## config.mk

```make
export PLATFORM = ihp-sg13g2
export DESIGN_NAME = glitch_sequencer
export DESIGN_NICKNAME = d
export VERILOG_FILES = /design/src/rtl/glitch_sequencer.sv
export SDC_FILE = /design/constraint.sdc
export NUM_CORES = 1
export LEC_CHECK = 0
export CAP_MARGIN = 20
export CORE_ASPECT_RATIO = 1.5
export CORE_UTILIZATION = 45
export CTS_CLUSTER_SIZE = 7
export DETAILED_ROUTE_END_ITERATION = 7
export DONT_BUFFER_PORTS = 1
export PLACE_DENSITY = 0.58
export SYNTH_ARGS = -nofsm -noshare
export SYNTH_HDL_FRONTEND = slang
export SYNTH_SLANG_ARGS = --single-unit
export TNS_END_PERCENT = 100
```

## constraint.sdc

```tcl
create_clock -name clk -period 2 [get_ports clk]
set_clock_uncertainty 0.15 [all_clocks]
set_input_delay 0 -clock clk [delete_from_list [all_inputs] [get_ports clk]]
set_output_delay 0 -clock clk [all_outputs]
set_load 0.03 [all_outputs]
```

## src/rtl/glitch_sequencer.sv

```systemverilog
// glitch_sequencer: assembles a 64-bit glitch pattern from a byte stream and,
// once armed, fires it through serializer64 after a trigger edge with a
// programmable delay, shot count and inter-shot gap.
module glitch_sequencer #(
  parameter int unsigned DELAY_W  = 16,
  parameter int unsigned REPEAT_W = 8
) (
  input  logic                clk,
  input  logic                rst,
  input  logic [7:0]          load_data,
  input  logic                load_valid,
  output logic                load_ready,
  input  logic                arm,
  input  logic                abort,
  input  logic                trigger,
  input  logic [DELAY_W-1:0]  delay,
  input  logic [DELAY_W-1:0]  gap,
  input  logic [REPEAT_W-1:0] shots,
  output logic [63:0]         pattern,
  output logic                ser_en,
  output logic                pattern_ready,
  output logic                armed,
  output logic                busy,
  output logic                done
);

  // Shared timer covers delay, gap+1 and the 65-cycle shot window.
  localparam int unsigned TIMER_W  = (DELAY_W + 1 > 7) ? DELAY_W + 1 : 7;
  localparam int unsigned FIRE_LEN = 65;

  typedef enum logic [2:0] {
    S_IDLE,
    S_ARMED,
    S_DELAY,
    S_FIRE,
    S_GAP
  } state_e;

  state_e              state_q, state_d;
  logic [TIMER_W-1:0]  timer_q, timer_d;
  logic [REPEAT_W-1:0] shots_left_q, shots_left_d;
  logic [DELAY_W-1:0]  delay_lat_q, delay_lat_d;
  logic [DELAY_W-1:0]  gap_lat_q, gap_lat_d;
  logic                trig_prev_q, trig_prev_d;
  logic [2:0]          byte_cnt_q, byte_cnt_d;
  logic [63:0]         pattern_q, pattern_d;
  logic                pattern_ready_q, pattern_ready_d;
  logic                load_ready_q, load_ready_d;
  logic                ser_en_q, ser_en_d;
  logic                armed_q, armed_d;
  logic                busy_q, busy_d;
  logic                done_q, done_d;
  logic                accept;
  logic                trig_rise;

  // Next-state, timer, loader and registered-output computation.
  always_comb begin
    state_d         = state_q;
    timer_d         = timer_q;
    shots_left_d    = shots_left_q;
    delay_lat_d     = delay_lat_q;
    gap_lat_d       = gap_lat_q;
    trig_prev_d     = trigger;
    byte_cnt_d      = byte_cnt_q;
    pattern_d       = pattern_q;
    pattern_ready_d = pattern_ready_q;
    done_d          = 1'b0;
    accept          = load_valid && load_ready_q;
    trig_rise       = trigger && !trig_prev_q;

    case (state_q)
      S_IDLE: begin
        if (arm && pattern_ready_q && !abort) begin
          state_d      = S_ARMED;
          delay_lat_d  = delay;
          gap_lat_d    = gap;
          shots_left_d = (shots == '0) ? REPEAT_W'(1) : shots;
        end
      end
      S_ARMED: begin
        if (trig_rise) begin
          state_d = S_DELAY;
          timer_d = TIMER_W'(delay_lat_q);
        end
      end
      S_DELAY: begin
        if (timer_q == '0) begin
          state_d = S_FIRE;
          timer_d = TIMER_W'(FIRE_LEN - 1);
        end else begin
          timer_d = timer_q - TIMER_W'(1);
        end
      end
      S_FIRE: begin
        if (timer_q == '0) begin
          shots_left_d = shots_left_q - REPEAT_W'(1);
          if (shots_left_q == REPEAT_W'(1)) begin
            state_d = S_IDLE;
            done_d  = 1'b1;
          end else begin
            state_d = S_GAP;
            timer_d = TIMER_W'(gap_lat_q) + TIMER_W'(1);
          end
        end else begin
          timer_d = timer_q - TIMER_W'(1);
        end
      end
      S_GAP: begin
        if (timer_q == '0) begin
          state_d = S_FIRE;
          timer_d = TIMER_W'(FIRE_LEN - 1);
        end else begin
          timer_d = timer_q - TIMER_W'(1);
        end
      end
      default: state_d = S_IDLE;
    endcase

    if (abort && (state_q != S_IDLE)) begin
      state_d = S_IDLE;
      done_d  = 1'b0;
    end

    if (accept) begin
      pattern_d  = {pattern_q[55:0], load_data};
      byte_cnt_d = byte_cnt_q + 3'd1;
      if (byte_cnt_q == 3'd7) begin
        pattern_ready_d = 1'b1;
      end else if ((byte_cnt_q == 3'd0) && pattern_ready_q) begin
        pattern_ready_d = 1'b0;
      end
    end

    // Status flags track the state being entered so they line up with it.
    load_ready_d = (state_d == S_IDLE);
    armed_d      = (state_d == S_ARMED);
    busy_d       = (state_d == S_DELAY) || (state_d == S_FIRE) || (state_d == S_GAP);
    ser_en_d     = (state_d == S_FIRE);
  end

  // State and output registers with synchronous reset.
  always_ff @(posedge clk) begin
    if (rst) begin
      state_q         <= S_IDLE;
      timer_q         <= '0;
      shots_left_q    <= '0;
      delay_lat_q     <= '0;
      gap_lat_q       <= '0;
      trig_prev_q     <= 1'b0;
      byte_cnt_q      <= '0;
      pattern_q       <= '0;
      pattern_ready_q <= 1'b0;
      load_ready_q    <= 1'b0;
      ser_en_q        <= 1'b0;
      armed_q         <= 1'b0;
      busy_q          <= 1'b0;
      done_q          <= 1'b0;
    end else begin
      state_q         <= state_d;
      timer_q         <= timer_d;
      shots_left_q    <= shots_left_d;
      delay_lat_q     <= delay_lat_d;
      gap_lat_q       <= gap_lat_d;
      trig_prev_q     <= trig_prev_d;
      byte_cnt_q      <= byte_cnt_d;
      pattern_q       <= pattern_d;
      pattern_ready_q <= pattern_ready_d;
      load_ready_q    <= load_ready_d;
      ser_en_q        <= ser_en_d;
      armed_q         <= armed_d;
      busy_q          <= busy_d;
      done_q          <= done_d;
    end
  end

  assign load_ready    = load_ready_q;
  assign pattern       = pattern_q;
  assign ser_en        = ser_en_q;
  assign pattern_ready = pattern_ready_q;
  assign armed         = armed_q;
  assign busy          = busy_q;
  assign done          = done_q;

endmodule

```

==> results of run 1 <==
[flip-flops by register name, summed over array words and instances, names as in the netlist, 3 cells and up]
signal	count
gap_lat_q	16
delay_lat_q	16
pattern	64
timer_q	17
shots_left_q	8
state_q	3
byte_cnt_q	3
[stage by stage]
step           std cells  power (mW)  instance area [um2]  setup TNS (ns)  hold slack, ns
5_1_grt             1172        11.4                17900          -0.141          0.0579
3_5_place_dp         941        7.11                13500               0         -0.0541
6_report            1172        10.9                17900               0          0.0525
2_1_floorplan        950        6.51                13600               0         -0.0599
3_3_place_gp         941        7.08                13500               0         -0.0537
4_1_cts             1144        10.7                17400               0          -0.431
[timing repair]
action                                  CTS  global route
setup buffers                             0             9
endpoints found under the setup margin    0            12
hold endpoints to repair                134            53
hold buffers                            148            20
resized for setup                         0            14
[power groups by stage]
stage | clock, mW | combinational (mW) | sequential (mW)
final | 3.39 | 3.39 | 4.13
after detailed placement | 0 | 2.96 | 4.15
after floorplan | 0 | 2.45 | 4.06
after global placement | 0 | 2.94 | 4.14
after CTS | 3.42 | 3.11 | 4.12
after global routing | 3.56 | 3.69 | 4.15
[cell families after synthesis]
kind of cell | Yosys count | synth area share (%)
AO/OA/AOI/OAI | 189 | 14.2
XOR/XNOR | 23 | 2.65
flip-flops | 134 | 52.0
buffers and inverters | 85 | 5.02
multiplexers | 6 | 0.863
other | 1 | 0.0575
AND/OR/NAND/NOR | 379 | 25.1
[critical path: stages (launching register included)]
cell and delay, ns:
dfrbpq_1 0.25, nor3_2 0.15, and4_2 0.29, buf_1 0.20, buf_1 0.16, nand2_1 0.09
dlygate4sd3_1 0.41, a21oi_1 0.09
[final cells by class]
type / count / area share, %
flip-flops and latches: 134 / 36.8
multi-input cells: 597 / 30.4
repair buffers: 236 / 18.3
clock buffers: 49 / 8.42
tie cells: 134 / 5.44
inverters: 16 / 0.487
clock inverters: 6 / 0.183
[path summary, 6_finish.rpt]
| path | from | end | depth (start not counted) |
|---|---|---|---|
| hold / removal | abort | load_ready | 3 |
| setup / recovery | state_q[0] | gap_lat_q[14] | 7 |
| hold reg to reg | delay_lat_q[13] | delay_lat_q[13] | 2 |
| setup reg to reg | state_q[0] | gap_lat_q[14] | 7 |
[cell usage in the layout (no fill, tap or decap), types with 3 or more instances in the layout]
cell and instances:
nand3_1 14, buf_16 17, buf_8 33, buf_1 63, and3_1 3, o21ai_1 42
a22oi_1 6, nor3_2 3, xnor2_1 12, nand2b_1 12, and2_1 6, or2_1 8
nand3b_1 4, buf_2 6, nor2_1 38, nor3_1 18, nor4_1 10, nor2b_1 10
nand4_1 8, nand2_1 222, dfrbpq_1 130, tiehi 134, xor2_1 11, a21oi_1 126
or4_1 7, inv_1 22, a21o_1 5, or3_1 5, dlygate4sd3_1 166, a221oi_1 10
dfrbpq_2 4, nor4_2 5, mux2_1 6
[per-layer routing]
layer / share of wire, % / vias up / GRT usage, %
Metal2: 54 / 3119 / 26.0
Metal1: - / 3435 / -
Metal5: 0.026 / - / 0
Metal3: 40 / 263 / 13.4
Metal4: 5.6 / 2 / 0.542
==> results_dict.tcl, run 1 <==
set metrics [dict create \
    status "complete, but fails checks" \
    failed_checks "max-fanout violations" \
    diodes 0 \
    nFillCells 1330 \
    switchingPower_mw 3.24 \
    drv_fanout 4 \
    metal3_length_mm 12.4 \
    path_clk_slew_ns 0.03 \
    final_hold_viol_count 0 \
    synth.distinct_cells 31 \
    place_hpwl_mm 20.8 \
    num-nets-final 1222 \
    cts_max_level 5 \
    cp_max_fo 8 \
    p_comb_share_pct 31.1 \
    clockPowerShare_pct 31.0 \
    metal2_length_mm 16.7 \
    antenna_found_initial 0 \
    synth_seq_area_share_pct 52.0 \
    avgRoutedWirePerCell_um 26.3 \
    setup_viol 0 \
    yosysWarnings 1 \
    rows 53 \
    ys_top_cells_by_count "nand2_1 (224), dfrbpq_1 (134), a21oi_1 (126), buf_1 (59), o21ai_1 (42)" \
    p_int_mw 7.67 \
    ff2ff_setup_slack_ns 0.1 \
    min_period_ns 1.90 \
    report.final.slew_viol_count 0 \
    critical_path_required_ns 2.09 \
    drt_iter0_drc 500 \
    rsz0062_at_grt "yes" \
    taps 0 \
    grt_pass1_wl_mm 46.2 \
    yosys_register_bits 134 \
    period_share_pct 95.2 \
    drv_cap 0 \
    grt_pass1_vias 6730 \
    ios 124 \
    root_buffer "buf_8" \
    ir_worst_vdd_mv 36.1 \
    start_util_pct 46.2 \
    grt_max_degree 123 \
    cts_buffer_depth 3 \
    synth_area_leaders "dfrbpq_1 (52%), nand2_1 (13%), a21oi_1 (9.1%)" \
    power_frac_seq_pct 37.9 \
    die_height_um 240 \
    worst_pin_slew_ns 0.870 \
    num_vias 6819 \
    postRouteAntennaNets 0 \
    syn_avg_cell_area_um2 15.4 \
    cp-end-kind "register" \
    fmax_mhz 525 \
    dp_worst_setup_slack_ns 0.213 \
    design.core.area_um2 27300 \
    syn_to_final_growth_pct 41.6 \
    synth_flop_cell "dfrbpq_1" \
    synth_top_area_share_pct 52.0 \
    yosysMostFrequentCell "nand2_1" \
    maxSlewHeadroom_pct 65.3 \
    setup_ws_ns 0.0954 \
    yosysTopAreaCell "dfrbpq_1" \
    hold_path.class "input port to register" \
    syn-cell-area_um2 12600 \
    metal4_length_mm 1.72 \
    postLayoutCoreUtil_pct 65.4 \
    numCtsBuffers 49 \
    drt_wl_total_mm 30.8 \
    grt_overflow_total 0 \
    p_per_area_nw_per_um2 611 \
    swShare_pct 29.7 \
    p_leak_nw 726 \
    cts_sinks 134 \
    clock_latency_ns 0.37 \
    setup.worst_path.start_class "register" \
    multi_input_area_um2 5430 \
    grtUsageTotal_pct 9.68 \
    gp_congestion 0.529 \
    register_area_um2 6570 \
    cts_tree "built" \
    drive_gt1_share_pct 6.14 \
    die_x_um 172 \
    arrival_ns 2.00 \
    avgViaCountPerCell 5.82 \
    drc 0 \
    synthCells 817 \
    path_class "register to register" \
    port_buffers 0 \
    die_area_um2 41200 \
    dr.pass1.iters 5 \
]
Power figures use the tool's default switching activity.
==> run 2, diff against run 1 <==
--- a/config.mk
+++ b/config.mk
@@ -11,6 +11,7 @@
 export CTS_CLUSTER_SIZE = 7
 export DETAILED_ROUTE_END_ITERATION = 7
 export DONT_BUFFER_PORTS = 1
+export HOLD_SLACK_MARGIN = 0.08
 export PLACE_DENSITY = 0.58
 export SYNTH_ARGS = -nofsm -noshare
 export SYNTH_HDL_FRONTEND = slang
==> results_dict.tcl, run 2 (same netlist as run 1, synthesis figures left out) <==
set metrics [dict create \
    status "complete, but fails checks" \
    failed_checks "max-fanout violations" \
    layout_commonest_cell "nand2_1" \
    worst_pin_slew_ns 0.827 \
    drc 0 \
    cts_max_level 5 \
    fin_cells 1183 \
    root_buffer "buf_8" \
    postRouteAntennaNets 0 \
    setup.worst_path.start_class "register" \
    port_buffers 0 \
    die_height_um 240 \
    cp-end-kind "register" \
    path_clk_slew_ns 0.02 \
    numCtsBuffers 49 \
    postCtsSetupBuffers 0 \
    diodes 0 \
    num-nets-final 1233 \
    gp_congestion 0.529 \
    final_cell_mix "nand2_1 (223), dlygate4sd3_1 (186), tiehi (134)" \
    setup_viol 0 \
    ir_worst_vdd_mv 8.90 \
    postLayoutCoreUtil_pct 66.3 \
    grtUsageTotal_pct 9.88 \
    arrival_ns 2.04 \
    dr.pass1.iters 5 \
    report.final.slew_viol_count 0 \
    syn_to_final_growth_pct 43.5 \
    ios 124 \
    hold_path.class "input port to register" \
    avgRoutedWirePerCell_um 26.3 \
    drt_iter0_drc 551 \
    largest_register_ffs 64 \
    grt_pass1_vias 6770 \
    design.core.area_um2 27300 \
    cts_tree "built" \
    clock_latency_ns 0.37 \
    setup_tns_ns 0 \
    start_util_pct 46.2 \
    drive_gt1_share_pct 5.33 \
    antenna_found_initial 0 \
    critical_path_required_ns 2.09 \
    final_hold_viol_count 0 \
    maxSlewHeadroom_pct 67.0 \
    p_leak_nw 720 \
    die_area_um2 41200 \
    dp_cells 941 \
    min_period_ns 1.94 \
    cts_sinks 134 \
    grt_pass1_wl_mm 47.0 \
    nFillCells 1302 \
    finalPower_mw 10.8 \
    num_vias 6979 \
    path_class "register to register" \
    die_x_um 172 \
    grt_max_degree 123 \
    fmax_mhz 515 \
    rows 53 \
    cp_max_fo 8 \
    p_per_area_nw_per_um2 595 \
    hold_slack_ns 0.0687 \
    period_share_pct 97.1 \
    avgViaCountPerCell 5.90 \
    grt_overflow_total 0 \
    drv_fanout 3 \
    place_hpwl_mm 20.8 \
    drt_wl_total_mm 31.1 \
    taps 0 \
    drv_cap 0 \
    cts_buffer_depth 3 \
]
## run 2: cell count changes in the layout (fill, tap and decap cells not counted), sizes merged
| cell | delta |
|---|---|
| dlygate4sd3 | +20 |
| buf | -9 |
## run 2: timing repair
item                                    CTS  global route
endpoints found under the hold margin   134            58
hold buffers                            167            20
resized for setup                         0             5
endpoints found under the setup margin    0            18
## run 2: path summary, 6_finish.rpt
| check | endpoint | start | cells past startpoint | slack, ns |
|---|---|---|---|---|
| max | pattern[56] | load_ready | 7 | 0.06 |
| min | shots_left_q[5] | shots[5] | 5 | 0.07 |
| max reg2reg | pattern[56] | load_ready | 7 | 0.06 |
| min reg2reg | delay_lat_q[13] | delay_lat_q[13] | 2 | 0.15 |
## run 2: metal layers
layer / wire [um] / global-route usage (%) / vias to the layer above
Metal5: 13 / 0 / -
Metal4: 1940 / 0.542 / 4
Metal3: 12400 / 13.4 / 277
Metal2: 16700 / 26.9 / 3245
Metal1: - / - / 3453
## run 2: worst max-delay path, cell delays in order (launching register included)
cell and delay [ns]:
dfrbpq_2 0.25, and2_2 0.18, buf_1 0.18, buf_1 0.14, nand2_1 0.07, a21oi_1 0.09
dlygate4sd3_1 0.38, dlygate4sd3_1 0.37
## run 2: metrics by stage
step	cell area, um2	setup slack [ns]
2_1_floorplan	13600	0.468
3_3_place_gp	13500	0.282
3_5_place_dp	13500	0.213
4_1_cts	17700	0.00841
5_1_grt	18100	-0.0518
6_report	18100	0.0586
## run 2: report_power, final
group	internal, mW	switching (mW)
sequential	3.91	0.213
clock	2.38	1.02
combinational	1.28	1.97
## run 2: final cells by class
cell class / count / area (um2) / area share (%)
clock buffers: 49 / 1500 / 8.31
multi-input cells: 597 / 5420 / 29.9
flip-flops and latches: 134 / 6570 / 36.3
clock inverters: 6 / 32.7 / 0.180
repair buffers: 247 / 3520 / 19.5
inverters: 16 / 87.1 / 0.481
tie cells: 134 / 973 / 5.37
==> run 3, diff against run 2 <==
--- a/config.mk
+++ b/config.mk
@@ -12,7 +12,7 @@
 export DETAILED_ROUTE_END_ITERATION = 7
 export DONT_BUFFER_PORTS = 1
 export HOLD_SLACK_MARGIN = 0.08
-export PLACE_DENSITY = 0.58
+export PLACE_DENSITY = 0.65
 export SYNTH_ARGS = -nofsm -noshare
 export SYNTH_HDL_FRONTEND = slang
 export SYNTH_SLANG_ARGS = --single-unit
==> results_dict.tcl, run 3 (same netlist as run 1, synthesis figures left out) <==
set metrics [dict create \
    cts_sinks 134 \
    period_share_pct 96.3 \
    die_area_um2 41200 \
    finalPower_mw 11.2 \
    cp_max_fo 8 \
    antenna_found_initial 0 \
    numCtsBuffers 49 \
    maxSlewHeadroom_pct 85.7 \
    num-nets-final 1233 \
    worst_pin_slew_ns 0.358 \
    min_path_cells 4 \
    dp_worst_setup_slack_ns 0.112 \
    grt_pass1_wl_mm 45.5 \
    taps 0 \
    die_x_um 172 \
    p_per_area_nw_per_um2 622 \
    r2r-end "shots_left_q[3]" \
    drv_cap 0 \
    setup_ws_ns 0.0746 \
    critical_path_required_ns 2.09 \
    largest_register_ffs 64 \
    ir_worst_vdd_mv 7.27 \
    p_leak_nw 727 \
    critPathLaunch "timer_q[2]" \
    avgViaCountPerCell 5.75 \
    min_period_ns 1.93 \
    setup_viol 0 \
    arrival_ns 2.01 \
    path_clk_slew_ns 0.02 \
    grtUsageTotal_pct 9.54 \
    root_buffer "buf_8" \
    design.core.area_um2 27300 \
    path_class "register to register" \
    cts_max_level 5 \
    ff2ff_setup_slack_ns 0.07 \
    grt_overflow_total 0 \
    fmax_mhz 519 \
    postRouteAntennaNets 0 \
    final_hold_viol_count 0 \
    final_area_um2 18000 \
    place_hpwl_mm 19.5 \
    hold_slack_ns 0.0794 \
    drive_gt1_share_pct 6.09 \
    drt_wl_total_mm 30.4 \
    hold_path.class "input port to register" \
    crit_end "shots_left_q[3]" \
    setup_tns_ns 0 \
    cp-end-kind "register" \
    grt_max_degree 123 \
    dp_cells 942 \
    rsz0062_at_grt "no" \
    drv_fanout 2 \
    port_buffers 0 \
    report.final.slew_viol_count 0 \
    die_height_um 240 \
    r2r_cells 7 \
    clock_latency_ns 0.36 \
    status "complete, but fails checks" \
    grt_pass1_vias 6531 \
    layout_commonest_cell "nand2_1" \
    drc 0 \
    cts_tree "built" \
    fin_cells 1183 \
    drt_iter0_drc 474 \
    setup.worst_path.start_class "register" \
    placed_area_um2 13500 \
    ios 124 \
    hp-start "rst" \
    diodes 0 \
    postLayoutCoreUtil_pct 66.1 \
    num_vias 6807 \
    failed_checks "max-fanout violations" \
    r2r_start "timer_q[2]" \
    final_cell_mix "nand2_1 (223), dlygate4sd3_1 (176), tiehi (134)" \
    avgRoutedWirePerCell_um 25.7 \
    cts_buffer_depth 3 \
    start_util_pct 46.2 \
    syn_to_final_growth_pct 43.1 \
    rows 53 \
    dr.pass1.iters 4 \
    gp_congestion 0.504 \
]
==> run 3: cell count changes in the layout (fill, tap and decap cells not counted), sizes merged <==
cell | before | now
buf | 110 | 120
dlygate4sd3 | 186 | 176
==> run 3: power by group <==
part	switching [mW]	internal [mW]	total, mW
registers	0.207	3.91	4.12
logic	2.26	1.48	3.74
clock network	1.00	2.38	3.38
total	3.47	7.76	11.2
==> run 3: final cells by class <==
class / count / area [um2]
sequential: 134 / 6570
multi-input combinational: 597 / 5450
clock buffer: 49 / 1500
tie: 134 / 973
inverter: 16 / 87.1
fill: 1284 / 9260
timing repair buffer: 247 / 3440
clock inverter: 6 / 32.7
==> run 3: how the worst min path moves through the flow <==
stage	end	slack [ns]
2_1_floorplan	trig_prev_q	-0.06
3_3_place_gp	trig_prev_q	-0.06
3_5_place_dp	trig_prev_q	-0.05
4_1_cts	shots_left_q[5]	-0.43
5_1_grt	shots_left_q[5]	0.08
6_report	state_q[1]	0.08
==> run 3: critical path: stages, from the launching register on <==
cell      delay (ns)
dfrbpq_1        0.21
or4_1           0.27
or4_1           0.25
nor4_2          0.32
nor2_1          0.21
buf_1           0.19
o21ai_1         0.13
a21oi_1         0.08
==> run 3: what timing repair did <==
action | CTS | global route
gates resized for setup | 0 | 10
hold buffers | 153 | 24
setup buffers | 0 | 9
hold endpoints to repair | 134 | 107
setup endpoints to repair | 0 | 32
==> run 3: layer usage <==
metal / up-vias / GRT usage (%) / wire (um)
Metal1: 3465 / - / -
Metal3: 205 / 12.6 / 11300
Metal5: - / 0 / 0
Metal2: 3137 / 26.5 / 17600
Metal4: 0 / 0.414 / 1440
